$ cat config.mk
export PLATFORM = ihp-sg13g2
export DESIGN_NAME = uart_cmd_rx
export DESIGN_NICKNAME = d
export VERILOG_FILES = /design/src/rtl/uart_cmd_rx.sv
export SDC_FILE = /design/constraint.sdc
export NUM_CORES = 1
export LEC_CHECK = 0
export BUFFER_PORTS_ARGS = -buffer_cell sg13g2_buf_4
export CAP_MARGIN = 20
export CORE_UTILIZATION = 52
export DETAILED_ROUTE_END_ITERATION = 16
export HOLD_SLACK_MARGIN = 0.15
export PLACE_DENSITY = 0.8
export SLEW_MARGIN = 20
export SYNTH_ARGS = -nofsm -noshare
export SYNTH_HDL_FRONTEND = slang
export SYNTH_SLANG_ARGS = --single-unit
$ cat constraint.sdc
create_clock -name clock -period 1.2 [get_ports clock]
set_clock_uncertainty 0.05 [all_clocks]
set_input_delay 0.18 -clock clock [delete_from_list [all_inputs] [get_ports clock]]
set_output_delay 0.18 -clock clock [all_outputs]
set_load 0.005 [all_outputs]
$ cat src/rtl/uart_cmd_rx.sv
// 8N1 UART receiver assembling header/a/b commands; cmd_valid rises 1 cycle after the last stop sample.
// No backpressure on rx: a command completing while one is held and not accepted is dropped (overrun).
module uart_cmd_rx #(
  parameter int CLKS_PER_BIT = 16,
  parameter int TIMEOUT_BITS = 32
) (
  input  logic       clock,
  input  logic       reset,
  input  logic       rx,
  input  logic       cmd_ready,
  output logic       cmd_valid,
  output logic [2:0] cmd_opcode,
  output logic [7:0] cmd_a,
  output logic [7:0] cmd_b,
  output logic       frame_error,
  output logic       cmd_error,
  output logic       overrun,
  output logic       busy
);

  localparam int HALF     = CLKS_PER_BIT / 2;
  localparam int CNT_W    = $clog2(CLKS_PER_BIT);
  localparam int TO_LIMIT = TIMEOUT_BITS * CLKS_PER_BIT;
  localparam int TO_W     = $clog2(TO_LIMIT + 1);

  localparam logic [4:0] HDR_TAG = 5'b10101;
  localparam logic [1:0] IDX_HDR = 2'd0;
  localparam logic [1:0] IDX_A   = 2'd1;
  localparam logic [1:0] IDX_B   = 2'd2;

  localparam logic [CNT_W-1:0] CNT_HALF = CNT_W'(HALF - 1);
  localparam logic [CNT_W-1:0] CNT_FULL = CNT_W'(CLKS_PER_BIT - 1);
  localparam logic [TO_W-1:0]  TO_LAST  = TO_W'(TO_LIMIT - 1);

  typedef enum logic [1:0] {S_IDLE, S_START, S_DATA, S_STOP} rx_state_e;

  // ---------------------------------------------------------------------------
  // Synchroniser and start-edge detection
  // ---------------------------------------------------------------------------
  logic       sync1_q, sync2_q, prev_q, armed_q;
  logic [1:0] fill_q;
  logic       rx_s;
  logic       start_det;

  always_ff @(posedge clock or negedge reset) begin
    if (!reset) begin
      sync1_q <= 1'b1;
      sync2_q <= 1'b1;
      prev_q  <= 1'b1;
      fill_q  <= 2'b00;
      armed_q <= 1'b0;
    end else begin
      sync1_q <= rx;
      sync2_q <= sync1_q;
      prev_q  <= sync2_q;
      fill_q  <= {fill_q[0], 1'b1};
      // Arm only on a high level that came from the line, not from the reset value.
      if (fill_q[1] && sync2_q) armed_q <= 1'b1;
    end
  end

  assign rx_s = sync2_q;

  // ---------------------------------------------------------------------------
  // Bit receiver FSM
  // ---------------------------------------------------------------------------
  rx_state_e        state_q, state_d;
  logic [CNT_W-1:0] cnt_q;
  logic [2:0]       bit_q;
  logic [7:0]       shift_q;
  logic             tick;
  logic             cnt_half, cnt_load, shift_en, byte_ok, byte_bad;

  assign tick      = (cnt_q == '0);
  assign start_det = armed_q && prev_q && !rx_s && (state_q == S_IDLE);

  always_ff @(posedge clock or negedge reset) begin
    if (!reset) state_q <= S_IDLE;
    else        state_q <= state_d;
  end

  always_comb begin
    state_d = state_q;
    unique case (state_q)
      S_IDLE:  if (start_det) state_d = S_START;
      S_START: if (tick) state_d = rx_s ? S_IDLE : S_DATA;
      S_DATA:  if (tick && bit_q == 3'd7) state_d = S_STOP;
      S_STOP:  if (tick) state_d = S_IDLE;
      default: state_d = S_IDLE;
    endcase
  end

  always_comb begin
    cnt_half = 1'b0;
    cnt_load = 1'b0;
    shift_en = 1'b0;
    byte_ok  = 1'b0;
    byte_bad = 1'b0;
    unique case (state_q)
      S_IDLE:  cnt_half = start_det;
      S_START: cnt_load = tick;
      S_DATA: begin
        shift_en = tick;
        cnt_load = tick;
      end
      S_STOP: begin
        byte_ok  = tick && rx_s;
        byte_bad = tick && !rx_s;
      end
      default: ;
    endcase
  end

  always_ff @(posedge clock or negedge reset) begin
    if (!reset) begin
      cnt_q   <= '0;
      bit_q   <= '0;
      shift_q <= '0;
    end else begin
      if (cnt_half)      cnt_q <= CNT_HALF;
      else if (cnt_load) cnt_q <= CNT_FULL;
      else if (!tick)    cnt_q <= cnt_q - 1'b1;

      if (cnt_half) begin
        bit_q <= '0;
      end else if (shift_en) begin
        shift_q <= {rx_s, shift_q[7:1]};
        bit_q   <= bit_q + 1'b1;
      end
    end
  end

  // ---------------------------------------------------------------------------
  // Command assembler, inter-byte timeout and output handshake
  // ---------------------------------------------------------------------------
  logic [1:0]      idx_q, idx_d;
  logic [2:0]      op_q, op_d;
  logic [7:0]      a_q, a_d;
  logic [TO_W-1:0] to_cnt_q, to_cnt_d;
  logic            vld_q, vld_d;
  logic [2:0]      opc_q, opc_d;
  logic [7:0]      ca_q, ca_d, cb_q, cb_d;
  logic            fe_q, fe_d, ce_q, ce_d, ov_q, ov_d;
  logic            to_expire;

  // A start edge in the expiry cycle wins over the timeout.
  assign to_expire = (idx_q != IDX_HDR) && (to_cnt_q == TO_LAST) && !start_det && !byte_ok;

  always_comb begin
    idx_d    = idx_q;
    op_d     = op_q;
    a_d      = a_q;
    vld_d    = vld_q;
    opc_d    = opc_q;
    ca_d     = ca_q;
    cb_d     = cb_q;
    fe_d     = byte_bad;
    ce_d     = 1'b0;
    ov_d     = 1'b0;
    to_cnt_d = to_cnt_q;

    if (vld_q && cmd_ready) vld_d = 1'b0;

    if (byte_bad) begin
      idx_d = IDX_HDR;
    end else if (byte_ok) begin
      unique case (idx_q)
        IDX_HDR: begin
          if (shift_q[7:3] == HDR_TAG) begin
            op_d  = shift_q[2:0];
            idx_d = IDX_A;
          end else begin
            ce_d = 1'b1;
          end
        end
        IDX_A: begin
          a_d   = shift_q;
          idx_d = IDX_B;
        end
        IDX_B: begin
          idx_d = IDX_HDR;
          if (vld_q && !cmd_ready) begin
            ov_d = 1'b1;
          end else begin
            vld_d = 1'b1;
            opc_d = op_q;
            ca_d  = a_q;
            cb_d  = shift_q;
          end
        end
        default: idx_d = IDX_HDR;
      endcase
    end else if (to_expire) begin
      idx_d = IDX_HDR;
      ce_d  = 1'b1;
    end

    if (idx_q == IDX_HDR || start_det || byte_ok) to_cnt_d = '0;
    else if (to_cnt_q != TO_LAST)                 to_cnt_d = to_cnt_q + 1'b1;
  end

  always_ff @(posedge clock or negedge reset) begin
    if (!reset) begin
      idx_q    <= IDX_HDR;
      op_q     <= '0;
      a_q      <= '0;
      to_cnt_q <= '0;
      vld_q    <= 1'b0;
      opc_q    <= '0;
      ca_q     <= '0;
      cb_q     <= '0;
      fe_q     <= 1'b0;
      ce_q     <= 1'b0;
      ov_q     <= 1'b0;
    end else begin
      idx_q    <= idx_d;
      op_q     <= op_d;
      a_q      <= a_d;
      to_cnt_q <= to_cnt_d;
      vld_q    <= vld_d;
      opc_q    <= opc_d;
      ca_q     <= ca_d;
      cb_q     <= cb_d;
      fe_q     <= fe_d;
      ce_q     <= ce_d;
      ov_q     <= ov_d;
    end
  end

  assign cmd_valid   = vld_q;
  assign cmd_opcode  = opc_q;
  assign cmd_a       = ca_q;
  assign cmd_b       = cb_q;
  assign frame_error = fe_q;
  assign cmd_error   = ce_q;
  assign overrun     = ov_q;
  assign busy        = (state_q != S_IDLE) || (idx_q != IDX_HDR);

endmodule
$ cat ihp-sg13g2_excerpts/config.mk
# From ihp-sg13g2/config.mk (excerpt)
# A value set with ?= is a default, which the design's own settings replace.
export DONT_USE_CELLS += \
sg13g2_lgcp_1 \
sg13g2_sighold \
sg13g2_slgcp_1 \
sg13g2_dfrbp_2
export CORE_MARGIN ?= 17.5
export PLACE_DENSITY ?= 0.65
export MIN_ROUTING_LAYER    ?= Metal2
export MAX_ROUTING_LAYER    ?= Metal5
$ cat ihp-sg13g2_excerpts/tech.lef
# From ihp-sg13g2/lef/sg13g2_tech.lef (excerpt)
LAYER Metal2
  TYPE ROUTING ;
  DIRECTION VERTICAL ;
  PITCH 0.48 ;
  WIDTH 0.20 ;
END Metal2
LAYER Metal3
  TYPE ROUTING ;
  DIRECTION HORIZONTAL ;
  PITCH 0.42 ;
  WIDTH 0.20 ;
END Metal3
LAYER Metal4
  TYPE ROUTING ;
  DIRECTION VERTICAL ;
  PITCH 0.48 ;
  WIDTH 0.20 ;
END Metal4
LAYER Metal5
  TYPE ROUTING ;
  DIRECTION HORIZONTAL ;
  PITCH 0.42 ;
  WIDTH 0.20 ;
END Metal5
# From ihp-sg13g2/lef/sg13g2_stdcell.lef (excerpt)
SITE CoreSite
  CLASS CORE ;
  SIZE 0.48 BY 3.78 ;
END CoreSite
$ cat ihp-sg13g2_excerpts/setRC.tcl
# From ihp-sg13g2/setRC.tcl (excerpt)
# Resistance in kohm and capacitance in pF, per um of wire. Final timing uses extracted values instead.
set_layer_rc -layer Metal2 -resistance 2.53519E-03 -capacitance 1.69121E-04
set_layer_rc -layer Metal3 -resistance 1.54329E-03 -capacitance 1.82832E-04
set_layer_rc -layer Metal4 -resistance 6.31424E-04 -capacitance 1.66454E-04
set_layer_rc -layer Metal5 -resistance 6.84051E-04 -capacitance 8.57431E-05
set_wire_rc -signal -resistance 2.07259E-03 -capacitance 1.73072E-04
set_wire_rc -clock -resistance 2.48603E-03 -capacitance 1.44812E-04
$ cat ihp-sg13g2_excerpts/cells.lib
/* Parts of the Liberty data used for synthesis and timing (excerpt, values as in the source).
   Cells: for some kinds of gate, the type with the most total area after synthesis of run 1. Some
   cells of the worst setup path after synthesis of run 1 are included. Some of that path's arcs
   have their delay table, in full. Of an arc's conditions, only those that set its delay on the
   path are kept. Other cells, attributes and tables are omitted. */
/* ihp-sg13g2/lib/sg13g2_stdcell_typ_1p20V_25C.lib */
library (sg13g2_stdcell_typ_1p20V_25C) {
  delay_model : table_lookup;
  capacitive_load_unit (1,pf);
  leakage_power_unit : "1pW";
  time_unit : "1ns";
  voltage_unit : "1V";
  nom_temperature : 25;
  nom_voltage : 1.2;
  operating_conditions (sg13g2_stdcell_typ_1p20V_25C) {
    process : 1;
    temperature : 25;
    voltage : 1.2;
  }
  lu_table_template (TIMING_DELAY_7x7ds1) {
    variable_1 : input_net_transition;
    variable_2 : total_output_net_capacitance;
  }
  cell (sg13g2_buf_4) {
    area : 14.5152;
    pin (X) {
      direction : "output";
      function : "A";
      timing () {
        related_pin : "A";
        timing_sense : positive_unate;
        timing_type : combinational;
        cell_fall (TIMING_DELAY_7x7ds1) {
          index_1 ("0.0186, 0.0966, 0.174, 0.3294, 0.6408, 1.263, 2.5074");
          index_2 ("0.001, 0.0936, 0.156, 0.2592, 0.432, 0.72, 1.2");
          values ( \
            "0.0624446, 0.126646, 0.162059, 0.219971, 0.3164, 0.47678, 0.744084", \
            "0.0998451, 0.165055, 0.200625, 0.258456, 0.354944, 0.515315, 0.782426", \
            "0.124525, 0.191821, 0.227359, 0.285247, 0.381483, 0.541902, 0.809068", \
            "0.159644, 0.231784, 0.267445, 0.325087, 0.421314, 0.581694, 0.848629", \
            "0.206049, 0.287523, 0.324136, 0.381138, 0.476863, 0.636349, 0.903047", \
            "0.260422, 0.356317, 0.393672, 0.451581, 0.546171, 0.704788, 0.970741", \
            "0.316414, 0.433542, 0.476436, 0.536923, 0.632485, 0.792146, 1.05667" \
          );
        }
      }
    }
    pin (A) {
      direction : "input";
      capacitance : 0.00370215;
    }
  }
  cell (sg13g2_dfrbpq_1) {
    area : 48.9888;
    cell_leakage_power : 510.516;
    pin (Q) {
      direction : "output";
      function : "IQ";
    }
    pin (CLK) {
      direction : "input";
      capacitance : 0.00276968;
    }
    pin (D) {
      direction : "input";
      capacitance : 0.00141962;
    }
    pin (RESET_B) {
      direction : "input";
      capacitance : 0.00508666;
    }
    ff (IQ,IQN) {
      clear : "RESET_B'";
      clocked_on : "CLK";
      next_state : "D";
    }
  }
  cell (sg13g2_mux2_1) {
    area : 18.144;
    cell_leakage_power : 246.339;
    pin (X) {
      direction : "output";
      function : "(!S*A0)+(S*A1)";
      timing () {
        related_pin : "S";
        timing_sense : negative_unate;
        timing_type : combinational;
        when : "(A0 * !A1)";
        cell_fall (TIMING_DELAY_7x7ds1) {
          index_1 ("0.0186, 0.0966, 0.174, 0.3294, 0.6408, 1.263, 2.5074");
          index_2 ("0.001, 0.0234, 0.039, 0.0648, 0.108, 0.18, 0.3");
          values ( \
            "0.138607, 0.204684, 0.240811, 0.299048, 0.395457, 0.555442, 0.821987", \
            "0.171992, 0.237997, 0.274246, 0.332492, 0.428918, 0.58914, 0.855724", \
            "0.193266, 0.259153, 0.295551, 0.353757, 0.450214, 0.610351, 0.876965", \
            "0.223782, 0.289763, 0.326061, 0.384371, 0.480781, 0.640974, 0.90745", \
            "0.268417, 0.334422, 0.370815, 0.429111, 0.525507, 0.685743, 0.952196", \
            "0.330238, 0.396961, 0.433315, 0.491585, 0.588106, 0.748273, 1.01484", \
            "0.412935, 0.481315, 0.517845, 0.576458, 0.672935, 0.833431, 1.0999" \
          );
        }
      }
    }
    pin (A0) {
      direction : "input";
      capacitance : 0.00278055;
    }
    pin (A1) {
      direction : "input";
      capacitance : 0.00288461;
    }
    pin (S) {
      direction : "input";
      capacitance : 0.00505031;
    }
  }
  cell (sg13g2_nor3_1) {
    area : 9.072;
    cell_leakage_power : 95.0841;
    pin (Y) {
      direction : "output";
      function : "!(A+B+C)";
    }
    pin (A) {
      direction : "input";
      capacitance : 0.00301098;
    }
    pin (B) {
      direction : "input";
      capacitance : 0.00302226;
    }
    pin (C) {
      direction : "input";
      capacitance : 0.00289876;
    }
  }
  cell (sg13g2_o21ai_1) {
    area : 9.072;
    cell_leakage_power : 126.64;
    pin (Y) {
      direction : "output";
      function : "!((A1+A2)*B1)";
    }
    pin (A1) {
      direction : "input";
      capacitance : 0.00337155;
    }
    pin (A2) {
      direction : "input";
      capacitance : 0.0033406;
    }
    pin (B1) {
      direction : "input";
      capacitance : 0.00320963;
    }
  }
}
Word level (Yosys, flattened, before mapping). Index checks and enable logic that the tools add are counted.

Register bits after elaboration: 69. Bits of input ports: 4. Output and inout bits: 24. Logic and storage cells: 112.

Add/sub/neg operators: 3. Eq/ne operators: 15. Mux-type cells: 37. Bitwise operators: 3. Reductions and logical operators: 34.

Operator list (count): 10-bit 2-to-1 mux (2); 1-bit 2-to-1 mux (19); 2-bit 2-to-1 mux (9); 1-bit logical AND (12); 4-bit 2-to-1 mux (3); 4-bit AND reduction (3); 10-bit by 1-bit adder with 10-bit output, second input constant (1); 10-bit by 9-bit == test with 1-bit output, second input constant (1); 10-bit by 9-bit != test with 1-bit output, second input constant (1); 2-bit != test, second input constant (4); 2-bit case mux with 4 select lines (1); 2-bit nonzero test (4); 2-bit == test, second input constant (3); 3-bit 2-to-1 mux (2); 5-bit == test, second input constant (1); 2-bit by 1-bit == test with 1-bit output, second input constant (2); 1-bit zero test (4); 2-bit zero test (2); 4-bit zero test (1); 4-bit != test, second input constant (1); 2-bit case mux with 2 select lines (1); 2-bit AND reduction (2); 4-bit by 1-bit subtractor with 4-bit output, second input constant (1); 3-bit by 1-bit adder with 3-bit output, second input constant (1); 7 further kinds (11).

Depth between registers and ports, before layout. Gate-level depths: netlist of run 1.

Depth after elaboration: 9. Mapped depth: 7. Depth with buffers taken out: 4.

Worst setup path before layout of run 1. Ideal clock, no wire load.

Kind: register -> register. From: reg cnt_q[1]. To: reg cb_q[6], in the netlist cmd_b[6]. Setup time: 0.122 ns. Arrival time: 1.094 ns. Required time: 1.028 ns. Slack: -0.066 ns. Stages on the path, launching flop included: 8. Path buffers: 3. Clock period less this slack: 1.266 ns. Cell sequence: dfrbpq_1 -> or3_1 -> buf_4 -> nor4_2 -> and4_1 -> buf_8 -> buf_16 -> mux2_1.

Cells in the longest elaborated chain, start to end: 5. Elaborated cells between the ends (all ways): 7. Classes of those cells: mux: 2; bitwise: 1; reduce/logical: 4.

Ends and longest elaborated chain: start: declaration (line 68) `logic [CNT_W-1:0] cnt_q;`; start signal: assignment (line 122) `else if (!tick) cnt_q <= cnt_q - 1'b1;`; 4-bit zero test (*) (line 74) `assign tick = (cnt_q == '0);`; 1-bit logical AND (line 108) `byte_bad = tick && !rx_s;`; 1-bit 2-to-1 mux (line 99) `unique case (state_q)`; 1-bit NOT (no source line); 4-bit AND reduction (no source line) (*); end signal: assignment (line 211) `cb_q <= '0;`; end signal: assignment (line 223) `cb_q <= cb_d;`; end: declaration (line 142) `logic [7:0] ca_q, ca_d, cb_q, cb_d;`.

Every way passes the cells marked *; elsewhere a longest branch is shown, timed or not. A chain may end at the register's enable or synchronous reset.

Worst setup path in the final report of run 1.
From: reg cnt_q[1]. To: reg opc_q[2], in the netlist cmd_opcode[2].

Cells in the longest elaborated chain, start to end: 5. Elaborated cells between the ends (all ways): 7. Classes of those cells: mux: 2; bitwise: 1; reduce/logical: 4.

Ends and longest elaborated chain: 4-bit zero test (*) (line 74); 1-bit logical AND (line 108); 1-bit 2-to-1 mux (line 99); 1-bit NOT (no source line); 4-bit AND reduction (no source line) (*); end signal: assignment (line 221) `opc_q <= opc_d;`; end: declaration (line 141) `logic [2:0] opc_q, opc_d;`.

Marks and branches as above.

The excerpt's cells in the synthesized netlist of run 1.
Cells by type: dfrbpq_1 (count 69, area 3380.2 um2); mux2_1 (count 30, area 544.3 um2); o21ai_1 (count 11, area 99.8 um2); nor3_1 (count 10, area 90.7 um2); buf_4 (count 3, area 43.5 um2); other types (28) (count 103, area 1128.5 um2); all cells (count 226, area 5287.1 um2).

Worst setup path after synthesis of run 1, arc by arc. Ideal clock, no wire load.

Kind: register -> register. Clock arrival at the launching flip-flop: 0.0000 ns.

Arcs: dfrbpq_1 (arc CLK -> Q, edge in and out rise -> fall, input transition 0.0000 ns, fanout 5, output load 0.0169 pF, cell delay 0.1843 ns); or3_1 (arc B -> X, edge in and out fall -> fall, input transition 0.0602 ns, fanout 1, output load 0.0036 pF, cell delay 0.1517 ns); buf_4 (arc A -> X, edge in and out fall -> fall, input transition 0.0362 ns, fanout 6, output load 0.0204 pF, cell delay 0.0844 ns); nor4_2 (arc C -> Y, edge in and out fall -> rise, input transition 0.0311 ns, fanout 3, output load 0.0088 pF, cell delay 0.1419 ns); and4_1 (arc D -> X, edge in and out rise -> rise, input transition 0.1381 ns, fanout 1, output load 0.0087 pF, cell delay 0.2075 ns); buf_8 (arc A -> X, edge in and out rise -> rise, input transition 0.0612 ns, fanout 10, output load 0.0631 pF, cell delay 0.1010 ns); buf_16 (arc A -> X, edge in and out rise -> rise, input transition 0.0459 ns, fanout 10, output load 0.0510 pF, cell delay 0.0791 ns); mux2_1 (arc S -> X, edge in and out rise -> fall, input transition 0.0278 ns, fanout 1, output load 0.0014 pF, cell delay 0.1438 ns).

Arrival time: 1.0937 ns. Required time: 1.0281 ns. Slack: -0.0656 ns.

==> metrics.txt, run 1 <==
vias in the first global route 1992; CP endpoint kind flip-flop; multi-input logic area 0.00171 mm2; syn_area_per_cell 23.4 um2; die width 136 um; syn_nets 230; Initial Util 53.6%; I/O pin count 28; Clk Latency, worst-skew pair 0.33 ns; LEAKAGE 258 nW; Worst EP arrival 1.35 ns; worst setup path class reg -> reg; Ant. Diodes 0; first-pass GRT wire length 12300 um; Site Rows 26; die height 136 um; mux cell area share after synthesis 13.7%; main combinational cell family by area after synthesis multiplexers; clk sinks 69; share of cells above drive strength 1 24.8%; max-fanout violation count 1; Least-Margin Pin Slew 0.230 ns; flip-flop and latch area 0.00339 mm2; RSZ-0062 raised after global routing true; die area 0.0185 mm2; H-tree depth 4; WP buf/inv 1; DRT iter0 DRCs 91; largest fanout on the critical path 8; post-DP HPWL 5380 um; part of the cycle the worst path needs 98.9%; setup TNS 0 ns; FMAX 0.843 GHz; CTS clk-pin slew, worst paths 0.04 ns; Antenna Violating Nets Remaining 0; R2R Setup Slk 0.01 ns; critical path, cell by cell or3_1, nor4_2, and4_2, buf_8, mux2_2; Layout Nets 314; # DRC 0; Hold Vio Cnt, Final 0; Via density 5.78; Root Buffer buf_4; failing checks max-fanout violations; predominant post-synthesis flop cell dfrbpq_1; status complete, but fails checks; final wirelength 7530 um; Worst VDD drop 7040 uV; Tot Pwr 5.75 mW; first-pass iteration count of the detailed router 4; Compound-Gate Fraction of Synth Area 3.95%; post-DR wirelength/cell 23.3 um; most frequent cells in the layout dfrbpq_1 (66), buf_1 (31), mux2_1 (30), buf_4 (29), buf_8 (24); CP startpoint kind flip-flop; Core Region 0.00986 mm2; GP Congestion 0.455; largest net degree at the start of global routing 17; CTS tree built; DR vias 1868; XOR/XNOR share of the synthesized area 1.10%; grt ovf 0; sequential area share after synthesis 63.9%; Post-Syn Area 0.00529 mm2; CP max-delay cell and4_2; Simple-Gate Fraction of Synth Area 13.3%; Tapcells 0; PortBufs 27; Hold Path Class reg -> reg; Ys Warns 1; Synth cell types 33; cell family with the largest share of critical-path delay simple AND/OR/NAND/NOR gates; post-placement cell count 282; max-cap viol count 0; Tmin final 1.19 ns; final setup vio count 0; Layout fillers 432; cell count after synthesis 226; P&R area growth vs syn 24.6%; commonest non-fill, non-tap cell in the layout dfrbpq_1; Min Hold Slack 0.243 ns; antenna violations before repair 0; global-route usage over all layers 6.13%; worst-case clock buffer depth 2; pwr dens 873 mW/mm2; CP required 1.36 ns; CTS buffer count 17; flops & latches, synth 69; Final Non-Filler Cells 323; Slew HR 90.8%; max-slew violation total from the final report 0; crit-path max cell delay 0.28 ns
## synthesized netlist by cell type, types with 3 or more instances
cell type / n / area, um2
a21oi_1: 8 / 72.6
and2_1: 4 / 36.3
and3_1: 5 / 63.5
and4_1: 3 / 43.5
buf_4: 3 / 43.5
dfrbpq_1: 69 / 3380
inv_1: 11 / 59.9
mux2_1: 30 / 544
mux2_2: 9 / 180
nand2_1: 8 / 58.1
nand3_1: 9 / 81.6
nand4_1: 8 / 87.1
nor2_1: 11 / 79.8
nor3_1: 10 / 90.7
o21ai_1: 11 / 99.8
or3_1: 3 / 38.1
## path summary, 6_finish.rpt
| path | endpoint | start | cells after the start |
|---|---|---|---|
| max in group asynchronous | cmd_opcode[1] | reset | 5 |
| worst min register to register | prev_q | rx_s | 0 |
| min in group asynchronous | shift_q[1] | reset | 2 |
| worst max-delay path | cmd_opcode[2] | cnt_q[1] | 5 |
| worst max register to register | cmd_opcode[2] | cnt_q[1] | 5 |
| worst min-delay path | prev_q | rx_s | 0 |
## registers in the layout (all words and copies together) (netlist names), 4 cells and up
signal	cells
cmd_a	8
cmd_b	8
shift_q	8
cnt_q	4
a_q	8
to_cnt_q	10
## where the power goes
part           internal (mW)  switching (mW)
Sequential              3.34          0.0811
Combinational          0.318           0.303
Clock                   1.07           0.644
## stage by stage
stage | setup slack, ns | cell area, um2 | utilization, %
4_1_cts | 0.0113 | 6500 | 65.9
3_3_place_gp | 0.0192 | 5900 | 59.9
2_1_floorplan | -0.00176 | 5290 | -
5_1_grt | -0.0542 | 6590 | 66.8
6_report | 0.0136 | 6590 | 66.8
3_5_place_dp | -0.00483 | 5910 | 60.0
## timing repair
item / in CTS / in global routing
setup endpoints to repair: 4 / 23
hold buffers: 5 / 0
setup buffers: 0 / 4
cloned: 0 / 0
resized for setup: 6 / 10
pin swaps: 1 / 4
hold endpoints to repair: 12 / 0
## final cells by class
type / instances / area share (%)
Clock buffer: 21 / 6.39
Clock inverter: 11 / 0.909
Inverter: 11 / 1.13
Multi-Input combinational cell: 136 / 26.0
Sequential cell: 69 / 51.4
Tie cell: 1 / 0.110
Timing Repair Buffer: 74 / 14.1
## routing by layer
metal   track usage, %  routed length [um]  up-vias
Metal1               -                   -     1037
Metal3            9.39                3190       22
Metal2            15.9                4240      809
Metal4               0                  99        0
Metal5               0                   0        -
## logic make-up after synthesis
logic type / count (synthesis)
multiplexers: 39
AND/OR/NAND/NOR: 71
buffers and inverters: 20
XOR/XNOR: 4
AO/OA/AOI/OAI: 22
other: 1
flip-flops: 69
Note: power is estimated with default switching activity, not from simulation.
==> run 2: changes to the inputs <==
--- a/config.mk
+++ b/config.mk
@@ -7,10 +7,10 @@
 export LEC_CHECK = 0
 export BUFFER_PORTS_ARGS = -buffer_cell sg13g2_buf_4
 export CAP_MARGIN = 20
-export CORE_UTILIZATION = 52
+export CORE_UTILIZATION = 50
 export DETAILED_ROUTE_END_ITERATION = 16
 export HOLD_SLACK_MARGIN = 0.15
-export PLACE_DENSITY = 0.8
+export PLACE_DENSITY = 0.78
 export SLEW_MARGIN = 20
 export SYNTH_ARGS = -nofsm -noshare
 export SYNTH_HDL_FRONTEND = slang
==> run 2 against run 1 <==
  * The flow still finishes with violations (max-fanout violations)
  * Sequential power barely moved
  * Setup slack better by 0.025 ns
  * Final cell count grew 0.93%
  * Utilization decreased by 1.1 points
  * Sequential share of layout area down 0.071 points
  * First-iteration DRC count grew 15%
  * Critical path depth is the same
  * Count of clock-buffer cells in the layout is 4 lower
  * Clock power decreased by 3%
  * Via count grew 4.0%
  * Maximum frequency rose by 2.2%
  * Critical endpoint is now cmd_a[4]
  * Largest power group unchanged
==> metrics.txt, run 2 (same netlist as run 1, synthesis figures left out) <==
final setup margin 0.0390 ns (+0.0254 ns); largest fanout on the critical path 8 (unchanged); Final Non-Filler Cells 326 (+0.93%); CTS tree built; Root Buffer buf_4; max-slew violation total from the final report 0 (unchanged); GP Congestion 0.468 (+2.7%); worst setup path class reg -> reg; Min-Delay Startpoint sync1_q; share of cells above drive strength 1 26.7% (+1.9 points); worst-case clock buffer depth 2 (unchanged); Place WS -0.0105 ns (-0.00563 ns); failing checks max-fanout violations; Layout fillers 444 (+2.8%); setup TNS 0 ns (unchanged); critical path, cell by cell or3_1, nor4_2, and4_2, buf_8, mux2_2; Metal3 wire len 3360 um (+5.5%); antenna violations before repair 0 (unchanged); Largest register FFs 10 (unchanged); status complete, but fails checks; Site Rows 26 (unchanged); Antenna Violating Nets Remaining 0 (unchanged); Min Hold Slack 0.153 ns (-0.0893 ns); DR vias 1942 (+4.0%); RR Startpoint cnt_q[2]; Slew HR 90.3% (-0.49 points); Worst EP arrival 1.32 ns (-0.03 ns); final setup vio count 0 (unchanged); DR WL Metal4 242 um (+140%); final wirelength 8030 um (+6.7%); clk sinks 69 (unchanged); DRT iter0 DRCs 105 (+15%); LEAKAGE 269 nW (+4.3%); max-cap viol count 0 (unchanged); global-route usage over all layers 6.10% (-0.036 points); Least-Margin Pin Slew 0.242 ns (+0.0122 ns); Top reg by flops to_cnt_q; H-tree depth 4 (unchanged); die area 0.0190 mm2 (+3.0%); die width 138 um (+1.5%); I/O pin count 28 (unchanged); grt ovf 0 (unchanged); die height 138 um (+1.5%); max-fanout violation count 1 (unchanged); CP required 1.36 ns (about the same); post-placement cell count 283 (+0.35%); first-pass GRT wire length 12900 um (+5.0%); Via density 5.96 (+3.0%); part of the cycle the worst path needs 96.7% (-2.1 points); post-DR wirelength/cell 24.6 um (+5.7%); Tapcells 0 (unchanged); Tmin final 1.16 ns (-0.0254 ns); vias in the first global route 2034 (+2.1%); largest net degree at the start of global routing 17 (unchanged); # DRC 0 (unchanged); crit path launch cnt_q[2]; cell family with the largest share of critical-path delay simple AND/OR/NAND/NOR gates; WP buf/inv 1 (unchanged); Hold Path Class reg -> reg; CP endpoint kind flip-flop; Metal2 Wirelength 4430 um (+4.4%); P&R area growth vs syn 24.9%; most frequent cells in the layout dfrbpq_1 (65), buf_1 (31), mux2_1 (30), buf_4 (30), buf_8 (22); CP max-delay cell and4_2; Worst VDD drop 10500 uV (+50%); pwr dens 869 mW/mm2 (-0.39%); first-pass iteration count of the detailed router 4 (unchanged); CTS clk-pin slew, worst paths 0.03 ns (about the same); CTS buffer count 17 (unchanged); crit-path max cell delay 0.26 ns (-0.02 ns); CP startpoint kind flip-flop; RSZ-0062 raised after global routing true; Ant. Diodes 0 (unchanged); Initial Util 52.6% (-1.0 points); Clk Latency, worst-skew pair 0.33 ns (about the same); commonest non-fill, non-tap cell in the layout dfrbpq_1; FMAX 0.861 GHz (+2.2%); Core Region 0.0100 mm2 (+1.9%); PortBufs 27 (unchanged); post-DP HPWL 5670 um (+5.4%); Layout Nets 321 (+2.2%); Hold Vio Cnt, Final 0 (unchanged)
run 2: layout make-up:
class / count / area (um2) / area share (%)
clock inverters: 11 / 59.9 / 0.907
tie cells: 1 / 7.26 / 0.110
inverters: 11 / 72.6 / 1.10
flip-flops and latches: 69 / 3390 / 51.3
clock buffers: 17 / 392 / 5.94
repair buffers: 81 / 953 / 14.4
multi-input cells: 136 / 1730 / 26.2
run 2: timing repair:
item                                    in CTS  in global routing
endpoints found under the hold margin        9                  0
setup buffers                                0                 11
hold buffers                                 4                  0
pin swaps                                    1                  7
gates resized for setup                      3                 20
endpoints found under the setup margin       4                 37
run 2: through the flow:
stage,cell area [um2],utilization [%],power (mW)
floorplan,5290,-,3.76
global route,6600,65.7,5.96
global placement,5900,58.8,3.94
finish,6600,65.7,5.74
detailed placement,5900,58.8,3.96
CTS,6430,64.0,5.65
run 2: power breakdown:
part	total (mW)	switching, mW	internal, mW
sequential	3.42	0.0861	3.34
combinational	0.657	0.325	0.331
clock	1.66	0.627	1.03
total	5.74	1.04	4.70
run 2: metal layers:
metal   vias to the layer above  part of all wire, %  global-route usage [%]
Metal1                     1047                    -                       -
Metal2                      845                   55                    16.0
Metal3                       50                   42                    9.23
Metal4                        0                  3.0                       0
Metal5                        -                    0                       0
run 2: path summary, 6_finish.rpt:
path / endpoint / slack (ns) / depth (start not counted)
worst min-delay path: rx_s / 0.15 / 0
max in group asynchronous: a_q[1] / 0.35 / 4
worst max register to register: cmd_a[4] / 0.04 / 5
min in group asynchronous: sync1_q / 0.38 / 2
worst max-delay path: cmd_a[4] / 0.04 / 5
worst min register to register: rx_s / 0.15 / 0
